--- src/rtl/rasterizer.sv ---
// rtl/rasterizer.sv - fill-rectangle rasterizer, one pixel per cycle; optional clamping via RASTERIZER_CLIP_EN
module rasterizer #(
    parameter int FB_WIDTH  = 214,
    parameter int FB_HEIGHT = 160,
    parameter int A_WIDTH   = 16
) (
    input  logic               clk,
    input  logic               rst_async,
    input  logic               cmd_valid,
    output logic               cmd_ready,
    input  logic [7:0]         cmd_x0,
    input  logic [7:0]         cmd_x1,
    input  logic [7:0]         cmd_y0,
    input  logic [7:0]         cmd_y1,
    input  logic [2:0]         cmd_color,
    output logic               fb_write_en,
    output logic [A_WIDTH-1:0] fb_write_addr,
    output logic [2:0]         fb_write_data,
    output logic               busy,
    output logic               done
);

    typedef enum logic {
        IDLE,
        FILL
    } state_t;

    state_t state_q, state_d;

    logic [7:0]         x_q, y_q, x0_q, x1_q, y1_q;
    logic [A_WIDTH-1:0] row_q;
    logic [2:0]         color_q;
    logic               done_q;

    logic [7:0] x0_c, x1_c, y0_c, y1_c;
    logic       accept, empty, row_end, last_px;

    // y * FB_WIDTH as a sum of shifted copies of the constant width
    function automatic logic [A_WIDTH-1:0] row_base(input logic [7:0] y);
        logic [A_WIDTH-1:0] acc;
        acc = '0;
        for (int i = 0; i < 8; i++) begin
            if (y[i]) begin
                acc = acc + (A_WIDTH'(FB_WIDTH) << i);
            end
        end
        return acc;
    endfunction

`ifdef RASTERIZER_CLIP_EN
    localparam logic [7:0] X_MAX = 8'(FB_WIDTH - 1);
    localparam logic [7:0] Y_MAX = 8'(FB_HEIGHT - 1);

    function automatic logic [7:0] clamp(input logic [7:0] v, input logic [7:0] lim);
        return (v > lim) ? lim : v;
    endfunction

    // Clamp incoming coordinates to the framebuffer before range checks
    always_comb begin
        x0_c = clamp(cmd_x0, X_MAX);
        x1_c = clamp(cmd_x1, X_MAX);
        y0_c = clamp(cmd_y0, Y_MAX);
        y1_c = clamp(cmd_y1, Y_MAX);
    end
`else
    // Coordinates pass through untouched; caller keeps them in bounds
    always_comb begin
        x0_c = cmd_x0;
        x1_c = cmd_x1;
        y0_c = cmd_y0;
        y1_c = cmd_y1;
    end
`endif

    assign cmd_ready = (state_q == IDLE);
    assign busy      = (state_q == FILL);
    assign accept    = cmd_valid && cmd_ready;
    assign empty     = (x0_c > x1_c) || (y0_c > y1_c);
    assign row_end   = (x_q == x1_q);
    assign last_px   = row_end && (y_q == y1_q);

    assign fb_write_en   = (state_q == FILL);
    assign fb_write_addr = row_q + A_WIDTH'(x_q);
    assign fb_write_data = color_q;
    assign done          = done_q;

    // State register
    always_ff @(posedge clk or posedge rst_async) begin
        if (rst_async) begin
            state_q <= IDLE;
        end else begin
            state_q <= state_d;
        end
    end

    // Next state: enter FILL on a non-empty command, leave after the last pixel
    always_comb begin
        state_d = state_q;
        case (state_q)
            IDLE: if (accept && !empty) state_d = FILL;
            FILL: if (last_px) state_d = IDLE;
            default: state_d = IDLE;
        endcase
    end

    // Command capture, row-major pixel walk and done pulse
    always_ff @(posedge clk or posedge rst_async) begin
        if (rst_async) begin
            x_q     <= '0;
            y_q     <= '0;
            x0_q    <= '0;
            x1_q    <= '0;
            y1_q    <= '0;
            row_q   <= '0;
            color_q <= '0;
            done_q  <= 1'b0;
        end else begin
            done_q <= 1'b0;
            if (accept) begin
                x_q     <= x0_c;
                y_q     <= y0_c;
                x0_q    <= x0_c;
                x1_q    <= x1_c;
                y1_q    <= y1_c;
                row_q   <= row_base(y0_c);
                color_q <= cmd_color;
                done_q  <= empty;
            end else if (state_q == FILL) begin
                if (last_px) begin
                    done_q <= 1'b1;
                end else if (row_end) begin
                    x_q   <= x0_q;
                    y_q   <= y_q + 8'd1;
                    row_q <= row_q + A_WIDTH'(FB_WIDTH);
                end else begin
                    x_q <= x_q + 8'd1;
                end
            end
        end
    end

endmodule

--- config.mk ---
export PLATFORM = asap7
export DESIGN_NAME = rasterizer
export DESIGN_NICKNAME = d
export VERILOG_FILES = /design/src/rtl/rasterizer.sv
export SDC_FILE = /design/constraint.sdc
export NUM_CORES = 1
export LEC_CHECK = 0
export ABC_AREA = 1
export BUFFER_PORTS_ARGS = -buffer_cell BUFx2_ASAP7_75t_R
export CAP_MARGIN = 20
export CORE_MARGIN = 0.75
export CORE_UTILIZATION = 25
export CORNER = BC
export DETAILED_ROUTE_END_ITERATION = 8
export PLACE_DENSITY_LB_ADDON = 0.2
export SYNTH_ARGS = -nofsm -noshare
export SYNTH_HDL_FRONTEND = slang
export SYNTH_SLANG_ARGS = --single-unit
--- constraint.sdc ---
# times in ps, capacitances in fF
create_clock -name clk -period 760 [get_ports clk]
set_input_delay 152 -clock clk [delete_from_list [all_inputs] [get_ports clk]]
set_output_delay 152 -clock clk [all_outputs]
set_load 10 [all_outputs]
== After elaboration in Yosys (flattened, before gate mapping) ==
Index checks and enable logic that the tools add are counted.
W data, S select, Z words.

* Reductions and logical operators: 9
* Magnitude comparators: 2
* Multiplexer cells: 33
* Add/sub/neg operators: 11
* Equality and inequality tests: 3
* Bitwise operators: 1

{| class="wikitable"
|+ Operators with widths
! cell !! number
|-
| $mux W16 || 18
|-
| $mux W8 || 9
|-
| $add A16 B10 Y16 const B || 1
|-
| $add A16 B11 Y16 const B || 1
|-
| $add A16 B12 Y16 const B || 1
|-
| $add A16 B13 Y16 const B || 1
|-
| $add A16 B14 Y16 const B || 1
|-
| $add A16 B15 Y16 const B || 1
|-
| $add A16 B8 Y16 || 1
|-
| $add A16 B8 Y16 const B || 1
|-
| $add A16 B9 Y16 const B || 1
|-
| $add A8 B1 Y8 const B || 2
|-
| $eq A8 B8 Y1 || 2
|-
| $gt A8 B8 Y1 || 2
|-
| $mux W1 || 5
|-
| $reduce_bool A2 Y1 || 2
|-
| $logic_and A1 B1 Y1 || 3
|-
| $reduce_and A3 Y1 || 1
|-
| $ne A2 B2 Y1 const B || 1
|-
| $pmux W1 S2 || 1
|-
| $reduce_and A2 Y1 || 1
|-
| $logic_not A1 Y1 || 1
|-
| $logic_or A1 B1 Y1 || 1
|-
| $not A1 Y1 || 1
|}

* Output and inout port bits: 23
* Register bits after elaboration: 61
* Word-level logic and storage cells: 68
* Input port bits: 38

== Longest topological paths before layout ==
Gate-level depths: netlist of the first run.

* Depth after elaboration: 24
* Gate-level depth with buffers: 21
* Mapped depth without buffers: 20

== Worst setup path after synthesis of the first run ==
Ideal clock, no wire load.

* Path type: flip-flop to output port
* Start point: reg row_q[2]
* End point: out fb_write_addr[15]
* Arrival: 311.5 ps
* Path buffers: 0
* Cell stages (with the launch flop): 15
* Slack: 296.5 ps
* Cells stage by stage: DFFASRHQNx1 -> INVx1 -> FAx1 -> INVx1 -> AO221x1 -> OA21x2 -> AO21x1 -> OAI21x1 -> FAx1 -> AND3x1 -> AND3x1 -> NAND2x1 -> NOR2x1 -> NAND2x1 -> XOR2x2

* Word-level cells in the longest chain between the ends: 1

{| class="wikitable"
|+ Ends and longest elaborated chain
! what !! RTL line !! RTL
|-
| from (decl) || 31 || <nowiki>logic [A_WIDTH-1:0] row_q;</nowiki>
|-
| from (signal assigned) || 125 || <nowiki>row_q <= row_base(y0_c);</nowiki>
|-
| from (signal assigned) || 134 || <nowiki>row_q <= row_q + A_WIDTH'(FB_WIDTH);</nowiki>
|-
| $add A16 B8 Y16 || 83 || <nowiki>assign fb_write_addr = row_q + A_WIDTH'(x_q);</nowiki>
|-
| to (decl) || 17 || <nowiki>output logic [A_WIDTH-1:0] fb_write_addr,</nowiki>
|}

No other way between the ends.

== Worst setup path in the final report of the first run ==
* Start point: reg row_q[1]
* End point: out fb_write_addr[15]

The elaborated chain is that of the path after synthesis.

==> key figures, run 1 <==
Clock network
  • Setup Fix Bufs, Post-CTS: 0
  • TritonCTS sink count: 60
  • Resize count post-CTS: 0
  • Number of buffers added by the clock tree synthesis step: 9
  • Worst-path clk slew: 17 ps
  • Clock buffer depth: 2
  • Clock latency on the worst-skew pair: 48 ps
  • Number of buffers inserted for hold repair after clock tree synthesis: 0
  • Root buffer cell: BUFx4
  • Number of levels in the clock H-tree: 3
  • CTS tree: done

Global routing
  • Global-route usage over all layers: between 5 and 6%
  • Vias in the first global route: 5200
  • Total overflow reported by the global router: 0
  • Largest net degree at the start of global routing: around 60
  • First-pass GRT wire length: 2740 µm

Logic synthesis
  • Fraction of the yosys area taken by sequential cells: 29.6%
  • Most repeated cell in the gate-level netlist after synthesis: AO21x1
  • Warning count from the yosys run: 1
  • Post-Synthesis Mean Instance Area: 0.125 µm²
  • Ranking of synthesized cells by instance count: AO21x1, INVx1, NOR2x1
  • Syn Inst Count: 614
  • Area fraction of the dominant cell type after synthesis: slightly below 30%
  • Top cell type by total area after synthesis: DFFASRHQNx1
  • Register bit total from synthesis: 60
  • Post-synthesis instance area: roughly 77 µm²
  • Dominant register cell in the synthesized netlist: DFFASRHQNx1
  • Share of flip-flops with an asynchronous set or reset: 100%
  • Distinct cells, synth: 39
  • Largest cells by area after synthesis: DFFASRHQNx1, AO21x1, XOR2x2

Drt
  • Routed vias: approximately 5600
  • Number of remaining DRC errors: 0
  • Detail Route Antenna Nets: 0
  • Via density: 6.54
  • Drt wl/cell: 2.04 µm
  • Total iterations of the first detailed-routing run: 3
  • First DRT Iteration DRCs: 76
  • Post-Route WL: 1730 µm

Floorplanning
  • Area of the die: 362 µm²
  • Horizontal die dimension: 19.0 µm
  • Number of primary I/O pins: 61
  • Initial Util: 25.4%
  • Std-Cell Core Area: 302 µm²
  • Die Y: 19.0 µm
  • Number of cell rows: 64

Status
  • Outcome: finished, final reports clean

Job
  • Max-Cap Viols: 0

Timing
  • Fmax: 1.82 GHz
  • Tcrit/Tclk final: between 70 and 80%
  • Worst-case clock skew: 3.90 ps
  • Number of hold violations in the final report: 0
  • Fin Setup TNS: 0 ps
  • Unrepaired setup endpoints after global routing: no
  • Worst max-slew margin expressed relative to the limit: between 30% and 40%
  • Max Transition Viols Final: 0
  • Final setup violation count: 0
  • Post-layout minimum cycle time: 549 ps
  • Post-Route Hold Slack: 42.6 ps
  • Worst-Margin Slew: 216 ps

Power and ir drop
  • Power density over the cells: 11500 mW/mm²
  • Leak Pwr: 44.8 nW
  • Highest ir drop seen on vdd: 2.05 mV
  • Final total power: 0.999 mW

Critical path
  • R2r setup slk: between 300 and 400 ps
  • Critical path capture point type: output pin
  • Arrival time at the worst endpoint: 397 ps
  • Worst Setup Path Type: reg -> out
  • Largest fanout of any net on the critical path: 6
  • Required time of the critical path: 608 ps
  • Critical path launch point type: flip-flop

Layout
  • Number of fill cells: 1505
  • Area grow syn2layout: 13.1%
  • Post-route insts no fill: 849
  • Post-layout net count: about 760
  • Fraction of layout instances using a drive strength above 1: 28.6%
  • Fraction of the core area covered by cells at the end of the flow: between 20% and 30%
  • Number of antenna repair diodes: 0

Placed design
  • Quantity of I/O buffers inserted on ports: 60
  • DP HPWL: 1290 µm
  • Routability congestion estimate from global placement: roughly 0.52
  • Placed Cells incl. Taps: 834

Hold path
  • Worst min-delay path class: reg -> reg
==> cells in the final DEF, fill, tap and decap left out, drive strengths merged, types with 26 or more instances in the layout <==
cell	Yosys	routed
BUF	30	75
NOR2	67	67
TIEHI	1	60
INV	86	89
AND3	26	26
DFFASRHQN	60	60
XOR2	44	44
OAI21	29	29
AO21	88	88
NAND2	37	37
AOI21	35	35
==> metrics by stage <==
stage                     area (µm²)  setup slack (ps)
after CTS                       86.9               206
after global routing            86.9               192
after global placement          85.2               262
final                           86.9               211
after floorplan                 79.4               297
after detailed placement        85.2               257
==> critical path, stage by stage (launching register included) <==
cell and delay (ps):
DFFASRHQNx1 61, NOR2x1 20, FAx1 17, INVx1 14
AO221x1 21, OA21x2 18, AO21x1 16, OAI21x1 11
FAx1 26, AND3x1 29, AND3x1 29, NAND2x1 13
NOR2x1 13, NAND2x1 9, XOR2x2 24, BUFx2 25
==> state kept, by name (all words and copies together) (netlist names) <==
| register | flops |
|---|---|
| busy | 1 |
| done | 1 |
| fb_write_data | 3 |
| row_q | 15 |
| x0_q | 8 |
| x1_q | 8 |
| x_q | 8 |
| y1_q | 8 |
| y_q | 8 |
==> final cells by class <==
class                      instances  area [µm²]  share of cell area [%]
multi-input combinational        437        47.5                    54.7
sequential                        60        22.7                    26.2
timing repair buffer              63        4.64                    5.34
inverter                          86        3.98                    4.58
tap                              128        3.73                    4.30
tie                               60        2.62                    3.02
clock buffer                      12        1.40                    1.61
clock inverter                     3       0.248                   0.285
==> path summary, 6_finish.rpt <==
check / from / to / cells after the start
worst max-delay path: row_q[1] / fb_write_addr[15] / 15
worst min register to register: row_q[11] / row_q[11] / 1
worst min-delay path: row_q[11] / row_q[11] / 1
max in group asynchronous: rst_async / row_q[10] / 2
min in group asynchronous: rst_async / fb_write_data[1] / 2
worst max register to register: x_q[7] / y_q[6] / 12
==> cell families (layout without fill, tap and decap cells) <==
family	after synthesis	count (layout)	share of synthesized area (%)
AO/OA/AOI/OAI	211	211	29.2
XOR/XNOR	55	55	11.5
adder cells (fa/ha/maj)	6	6	1.22
buffers and inverters	116	164	8.49
flip-flops	60	60	29.6
other	1	60	0.0570
AND/OR/NAND/NOR	165	165	19.9
==> routing by layer <==
| layer | vias to the layer above | share of wire (%) | wire length, µm | GRT usage [%] |
|---|---|---|---|---|
| M7 | - | 0 | 0 | 0 |
| M6 | 0 | 0 | 0 | 0 |
| M5 | 0 | 2.3 | 39 | 1.67 |
| M4 | 35 | 5.1 | 88 | 1.26 |
| M3 | 174 | 46 | 796 | 11.2 |
| M2 | 3161 | 47 | 809 | 15.1 |
| M1 | 2181 | - | - | - |
==> report_power, final <==
part / switching, mW / internal, mW
sequential: 0.0587 / 0.181
combinational: 0.378 / 0.288
clock: 0.0470 / 0.0468
total: 0.484 / 0.515
(Power assumes the default switching activity.)
==> inputs of run 2 (changes only) <==
clock period = 540 ps   (was 760 ps; I/O delays follow)
==> key figures, run 2 (synthesis results as in run 1) <==
Status
  • Outcome: finished, final reports clean (unchanged)

Drt
  • Drt wl/cell: 2.01 µm (was 2.04 µm)
  • Detail Route Antenna Nets: 0 (unchanged)
  • Total iterations of the first detailed-routing run: 4 (was 3)
  • First DRT Iteration DRCs: 68 (was 76)
  • Routed vias: 5471 (was 5551)
  • Via density: 6.44 (was 6.54)
  • Post-Route WL: 1710 µm (was 1730 µm)
  • Number of remaining DRC errors: 0 (unchanged)

Timing
  • Max Transition Viols Final: 0 (unchanged)
  • Worst-case clock skew: 3.14 ps (was 3.90 ps)
  • Number of hold violations in the final report: 0 (unchanged)
  • Unrepaired setup endpoints after global routing: no (unchanged)
  • Final setup margin: 38.2 ps (was 211 ps)
  • Worst max-slew margin expressed relative to the limit: 30.5% (was 32.5%)
  • Worst-Margin Slew: 223 ps (was 216 ps)
  • Final setup violation count: 0 (unchanged)
  • Post-layout minimum cycle time: ~500 ps
  • Fmax: ~2.0 GHz
  • Tcrit/Tclk final: around 93%
  • Fin Setup TNS: 0 ps (unchanged)
  • Post-Route Hold Slack: 42.2 ps (was 42.6 ps)

Critical path
  • Worst Setup Path Type: reg -> out (unchanged)
  • FF-to-FF End: y_q[6] (unchanged)
  • R2r setup slk: 177 ps (was 348 ps)
  • Count of cells along the worst register-to-register path: 12 (unchanged)
  • Critical path capture point type: output pin (unchanged)
  • Required time of the critical path: 432 ps (was 608 ps)
  • Largest fanout of any net on the critical path: 6 (unchanged)
  • Worst setup path start: row_q[1] (unchanged)
  • R2R Path Start: x_q[7] (unchanged)
  • Arrival time at the worst endpoint: 394 ps (was 397 ps)
  • Critical path launch point type: flip-flop (unchanged)

Floorplanning
  • Horizontal die dimension: 19.0 µm (unchanged)
  • Die Y: 19.0 µm (unchanged)
  • Std-Cell Core Area: 302 µm² (unchanged)
  • Initial Util: 25.4% (unchanged)
  • Number of primary I/O pins: 61 (unchanged)
  • Area of the die: 362 µm² (unchanged)
  • Number of cell rows: 64 (unchanged)

Power and ir drop
  • Clock power frac: 9.6% (was 9.4%)
  • Sw frac: 48.1% (was 48.4%)
  • Switch Pwr: 0.676 mW (was 0.484 mW)
  • Power density over the cells: 16200 mW/mm² (was 11500 mW/mm²)
  • Int Pwr: 0.730 mW (was 0.515 mW)
  • Leak Pwr: 44.9 nW (was 44.8 nW)
  • Logic pwr share: 66.5% (was 66.7%)
  • Final total power: 1.41 mW (was 0.999 mW)
  • Highest ir drop seen on vdd: 2.92 mV (was 2.05 mV)
  • Sequential power share: 23.9% (was 24.0%)

Global routing
  • First-pass GRT wire length: 2680 µm (was 2740 µm)
  • Largest net degree at the start of global routing: 61 (unchanged)
  • Global-route usage over all layers: 5.85% (was 5.99%)
  • Total overflow reported by the global router: 0 (unchanged)
  • Vias in the first global route: 5127 (was 5200)

Clock network
  • Number of levels in the clock H-tree: 3 (unchanged)
  • Number of buffers added by the clock tree synthesis step: 9 (unchanged)
  • Clock buffer depth: 2 (unchanged)
  • Clock latency on the worst-skew pair: 47 ps (was 48 ps)
  • Resize count post-CTS: 0 (unchanged)
  • Setup Fix Bufs, Post-CTS: 0 (unchanged)
  • CTS tree: done (unchanged)
  • Root buffer cell: BUFx4 (unchanged)
  • Worst-path clk slew: 16 ps (was 17 ps)
  • TritonCTS sink count: 60 (unchanged)
  • Number of buffers inserted for hold repair after clock tree synthesis: 0 (unchanged)

Hold path
  • Number of stages on the worst hold path: 1 (unchanged)
  • Worst min-delay path class: reg -> reg (unchanged)
  • End of the worst hold path: row_q[11] (unchanged)
  • Worst min-delay path startpoint: row_q[11] (unchanged)

Layout
  • Number of antenna repair diodes: 0 (unchanged)
  • Area grow syn2layout: 13.3% (was 13.1%)
  • Post-route insts no fill: 850 (was 849)
  • Largest register FFs: 15 (unchanged)
  • Post-layout net count: 758 (was 757)
  • Most frequent standard cell in the layout excluding fill and tap cells: AO21x1 (unchanged)
  • Fraction of the core area covered by cells at the end of the flow: 28.8% (was 28.7%)
  • Register with the highest flop count: row_q (unchanged)
  • Fraction of layout instances using a drive strength above 1: 28.7% (was 28.6%)
  • Leading cell types in the layout, fill and taps excluded: AO21x1, INVx1, NOR2x1 (unchanged)
  • Post-layout instance area: 87.0 µm² (was 86.9 µm²)

Placed design
  • Quantity of I/O buffers inserted on ports: 60 (unchanged)
  • Pre-CTS worst setup slack: 83.2 ps (was 257 ps)
  • DP HPWL: 1290 µm (about the same)
  • Routability congestion estimate from global placement: 0.529 (was 0.525)
  • Placed standard-cell area: 85.3 µm² (was 85.2 µm²)
  • Placed Cells incl. Taps: 835 (was 834)

Job
  • Max-Cap Viols: 0 (unchanged)
-- run 2: cell count changes in the layout (fill, tap and decap cells not counted), sizes merged --
cell,previous run,this run
BUF,75,76
-- run 2: how the worst max path moves through the flow --
stage | endpoint | cells after the start
after floorplan | fb_write_addr[15] | 14
after global placement | row_q[13] | 18
after detailed placement | row_q[13] | 18
after CTS | fb_write_addr[15] | 15
after global routing | fb_write_addr[15] | 15
final | fb_write_addr[15] | 15
-- run 2: power by group through the flow --
stage / Clock (mW) / Combinational (mW) / Sequential, mW
after detailed placement: 0 / 0.942 / 0.340
final: 0.135 / 0.935 / 0.336
after global routing: 0.143 / 0.975 / 0.342
after global placement: 0 / 0.943 / 0.341
after CTS: 0.138 / 0.944 / 0.337
after floorplan: 0 / 0.829 / 0.323
-- run 2: area by class of cell --
class / count / area (µm²)
clock inverter: 3 / 0.233
tie: 60 / 2.62
inverter: 86 / 3.98
fill: 1478 / 215
sequential: 60 / 22.7
clock buffer: 12 / 1.46
timing repair buffer: 64 / 4.72
tap: 128 / 3.73
multi-input combinational: 437 / 47.5
-- run 2: layer usage --
layer	wire length, µm	vias to the layer above	part of all wire (%)	global-route usage [%]
M1	-	2183	-	-
M2	792	3071	46	14.5
M3	788	180	46	11.1
M4	87	37	5.1	1.41
M5	36	0	2.1	1.55
M6	0	0	0	0
M7	0	-	0	0
-- run 2: critical path: stages (launching register included) --
cell and delay, ps:
DFFASRHQNx1 61, NOR2x1 20, FAx1 17, INVx1 14
AO221x1 20, OA21x2 18, AO21x1 15, OAI21x1 11
FAx1 27, AND3x1 29, AND3x1 29, NAND2x1 13
NOR2x1 13, NAND2x1 9, XOR2x2 24, BUFx2 25
==> inputs of run 3 (changes only) <==
--- a/config.mk
+++ b/config.mk
@@ -14,3 +14,3 @@
 export DETAILED_ROUTE_END_ITERATION = 8
-export PLACE_DENSITY_LB_ADDON = 0.2
+export PLACE_DENSITY = 0.45
 export SYNTH_ARGS = -nofsm -noshare
==> constraint.sdc (replaced) <==
# times in ps, capacitances in fF
create_clock -name clk -period 540 [get_ports clk]
set_input_delay 54 -clock clk [delete_from_list [all_inputs] [get_ports clk]]
set_output_delay 54 -clock clk [all_outputs]
set_load 10 [all_outputs]
==> key figures, run 3 (synthesis results as in run 1) <==
Status
  • Outcome: finished, final reports clean (unchanged)

Clock network
  • Setup Fix Bufs, Post-CTS: 0 (unchanged)
  • Worst-path clk slew: 19 ps (was 16 ps)
  • TritonCTS sink count: 60 (unchanged)
  • Number of buffers added by the clock tree synthesis step: 9 (unchanged)
  • CTS tree: done (unchanged)
  • Resize count post-CTS: 0 (unchanged)
  • Number of levels in the clock H-tree: 3 (unchanged)
  • Clock latency on the worst-skew pair: 49 ps (was 47 ps)
  • Clock buffer depth: 2 (unchanged)
  • Root buffer cell: BUFx4 (unchanged)
  • Number of buffers inserted for hold repair after clock tree synthesis: 0 (unchanged)

Timing
  • Fmax: 2.22 GHz (was 1.99 GHz)
  • Worst-case clock skew: 4.44 ps (was 3.14 ps)
  • Post-layout minimum cycle time: 451 ps (was 502 ps)
  • Max Transition Viols Final: 0 (unchanged)
  • Fin Setup TNS: 0 ps (unchanged)
  • Tcrit/Tclk final: 83.5% (was 92.9%)
  • Number of hold violations in the final report: 0 (unchanged)
  • Post-Route Hold Slack: 17.9 ps (was 42.2 ps)
  • Worst-Margin Slew: 220 ps (was 223 ps)
  • Worst max-slew margin expressed relative to the limit: 31.4% (was 30.5%)
  • Unrepaired setup endpoints after global routing: no (unchanged)
  • Final setup violation count: 0 (unchanged)

Floorplanning
  • Horizontal die dimension: 19.0 µm (unchanged)
  • Initial Util: 25.4% (unchanged)
  • Die Y: 19.0 µm (unchanged)
  • Std-Cell Core Area: 302 µm² (unchanged)
  • Number of cell rows: 64 (unchanged)
  • Number of primary I/O pins: 61 (unchanged)
  • Area of the die: 362 µm² (unchanged)

Layout
  • Most frequent standard cell in the layout excluding fill and tap cells: AO21x1 (unchanged)
  • Leading cell types in the layout, fill and taps excluded: AO21x1, INVx1, NOR2x1 (unchanged)
  • Fraction of layout instances using a drive strength above 1: 28.8% (was 28.7%)
  • Number of antenna repair diodes: 0 (unchanged)
  • Register with the highest flop count: row_q (unchanged)
  • Area grow syn2layout: 13.1% (was 13.3%)
  • Number of fill cells: 1482 (was 1478)
  • Fraction of the core area covered by cells at the end of the flow: 28.7% (was 28.8%)
  • Post-layout net count: 758 (unchanged)
  • Largest register FFs: 15 (unchanged)
  • Post-route insts no fill: 851 (was 850)

Critical path
  • Worst Setup Path Type: reg -> out (unchanged)
  • CP Cell Sequence: NOR2x1 > FAx1 > INVx1 > AO221x1 > OA21x2 > AO21x1 > OAI21x1 > FAx1 > AND3x1 > AND3x1 > NAND2x1 > NOR2x1 > NAND2x1 > XOR2x2 > BUFx2 (unchanged)
  • R2R Path Start: x_q[7] (unchanged)
  • Critical path capture point type: output pin (unchanged)
  • Largest fanout of any net on the critical path: 6 (unchanged)
  • Count of cells along the worst register-to-register path: 10 (was 12)
  • Worst path buffer plus inverter count: 2 (unchanged)
  • Required time of the critical path: 486 ps (was 432 ps)
  • R2r setup slk: 182 ps (was 177 ps)
  • Worst path slowest cell: DFFASRHQNx1 (unchanged)
  • Critical path launch point type: flip-flop (unchanged)
  • Largest incremental delay on the critical path: 61 ps (about the same)
  • Arrival time at the worst endpoint: 397 ps (was 394 ps)
  • Cell type group with the largest total delay on the critical path: simple AND/OR/NAND/NOR gates (unchanged)
  • WP depth: 15 (unchanged)
  • FF-to-FF End: y_q[4] (was y_q[6])

Hold path
  • Worst min-delay path startpoint: cmd_x1[3] (was row_q[11])
  • Number of stages on the worst hold path: 2 (was 1)
  • End of the worst hold path: x1_q[3] (was row_q[11])
  • Worst min-delay path class: in -> reg (was reg -> reg)

Drt
  • Routed vias: 5587 (was 5471)
  • First DRT Iteration DRCs: 125 (was 68)
  • Number of remaining DRC errors: 0 (unchanged)
  • Via density: 6.57 (was 6.44)
  • Total iterations of the first detailed-routing run: 3 (was 4)
  • Detail Route Antenna Nets: 0 (unchanged)
  • Post-Route WL: 1720 µm (was 1710 µm)
  • Drt wl/cell: 2.02 µm (was 2.01 µm)

Placed design
  • Placed Cells incl. Taps: 835 (unchanged)
  • Quantity of I/O buffers inserted on ports: 60 (unchanged)
  • Routability congestion estimate from global placement: 0.534 (was 0.529)
  • DP HPWL: 1300 µm (was 1290 µm)

Global routing
  • First-pass GRT wire length: 2690 µm (was 2680 µm)
  • Total overflow reported by the global router: 0 (unchanged)
  • Vias in the first global route: 5149 (was 5127)
  • Largest net degree at the start of global routing: 61 (unchanged)
  • Global-route usage over all layers: 5.86% (was 5.85%)

Power and ir drop
  • Power density over the cells: 16100 mW/mm² (was 16200 mW/mm²)
  • Highest ir drop seen on vdd: 2.64 mV (was 2.92 mV)
  • Final total power: 1.40 mW (was 1.41 mW)
  • Leak Pwr: 44.8 nW (was 44.9 nW)

Job
  • Max-Cap Viols: 0 (unchanged)
[run 3: cell count changes in the layout (fill, tap and decap cells not counted)]
| cell | previous run | this run |
|---|---|---|
| INVx5 | 0 | 1 |
| BUFx8 | 0 | 1 |
| BUFx12 | 2 | 0 |
| INVx4 | 2 | 3 |
[run 3: power breakdown]
group          switching, mW  internal (mW)
clock network         0.0700         0.0559
registers             0.0813          0.254
logic                  0.530          0.406
total                  0.682          0.716
[run 3: per-layer routing]
metal  routed length [µm]  vias to the layer above  global-route usage, %
M1                      -                     2184                      -
M2                    780                     3155                   14.4
M3                    811                      216                   11.4
M4                    101                       32                   1.51
M5                     27                        0                   1.19
M6                      0                        0                      0
M7                      0                        -                      0
[run 3: how the worst max path moves through the flow]
stage	from	end
floorplan	row_q[2]	fb_write_addr[15]
global placement	x_q[1]	fb_write_addr[15]
detailed placement	cmd_y0[2]	row_q[13]
CTS	x_q[1]	fb_write_addr[15]
global route	row_q[1]	fb_write_addr[15]
finish	row_q[1]	fb_write_addr[15]
[run 3: stage by stage]
step | setup slack, ps | instance area (µm²)
2_1_floorplan | 175 | 79.4
3_3_place_gp | 141 | 85.3
3_5_place_dp | 137 | 85.3
4_1_cts | 85.6 | 86.9
5_1_grt | 69.9 | 86.9
6_report | 89.1 | 86.9
[run 3: area by class of cell]
type                            instances  area, µm²  share of cell area, %
Tie cell                               60       2.62                   3.02
Clock buffer                           11       1.17                   1.34
Inverter                               86       3.98                   4.58
Timing Repair Buffer                   64       4.72                   5.44
Multi-Input combinational cell        437       47.5                   54.7
Clock inverter                          5      0.423                  0.487
Sequential cell                        60       22.7                   26.2
Tap cell                              128       3.73                   4.30
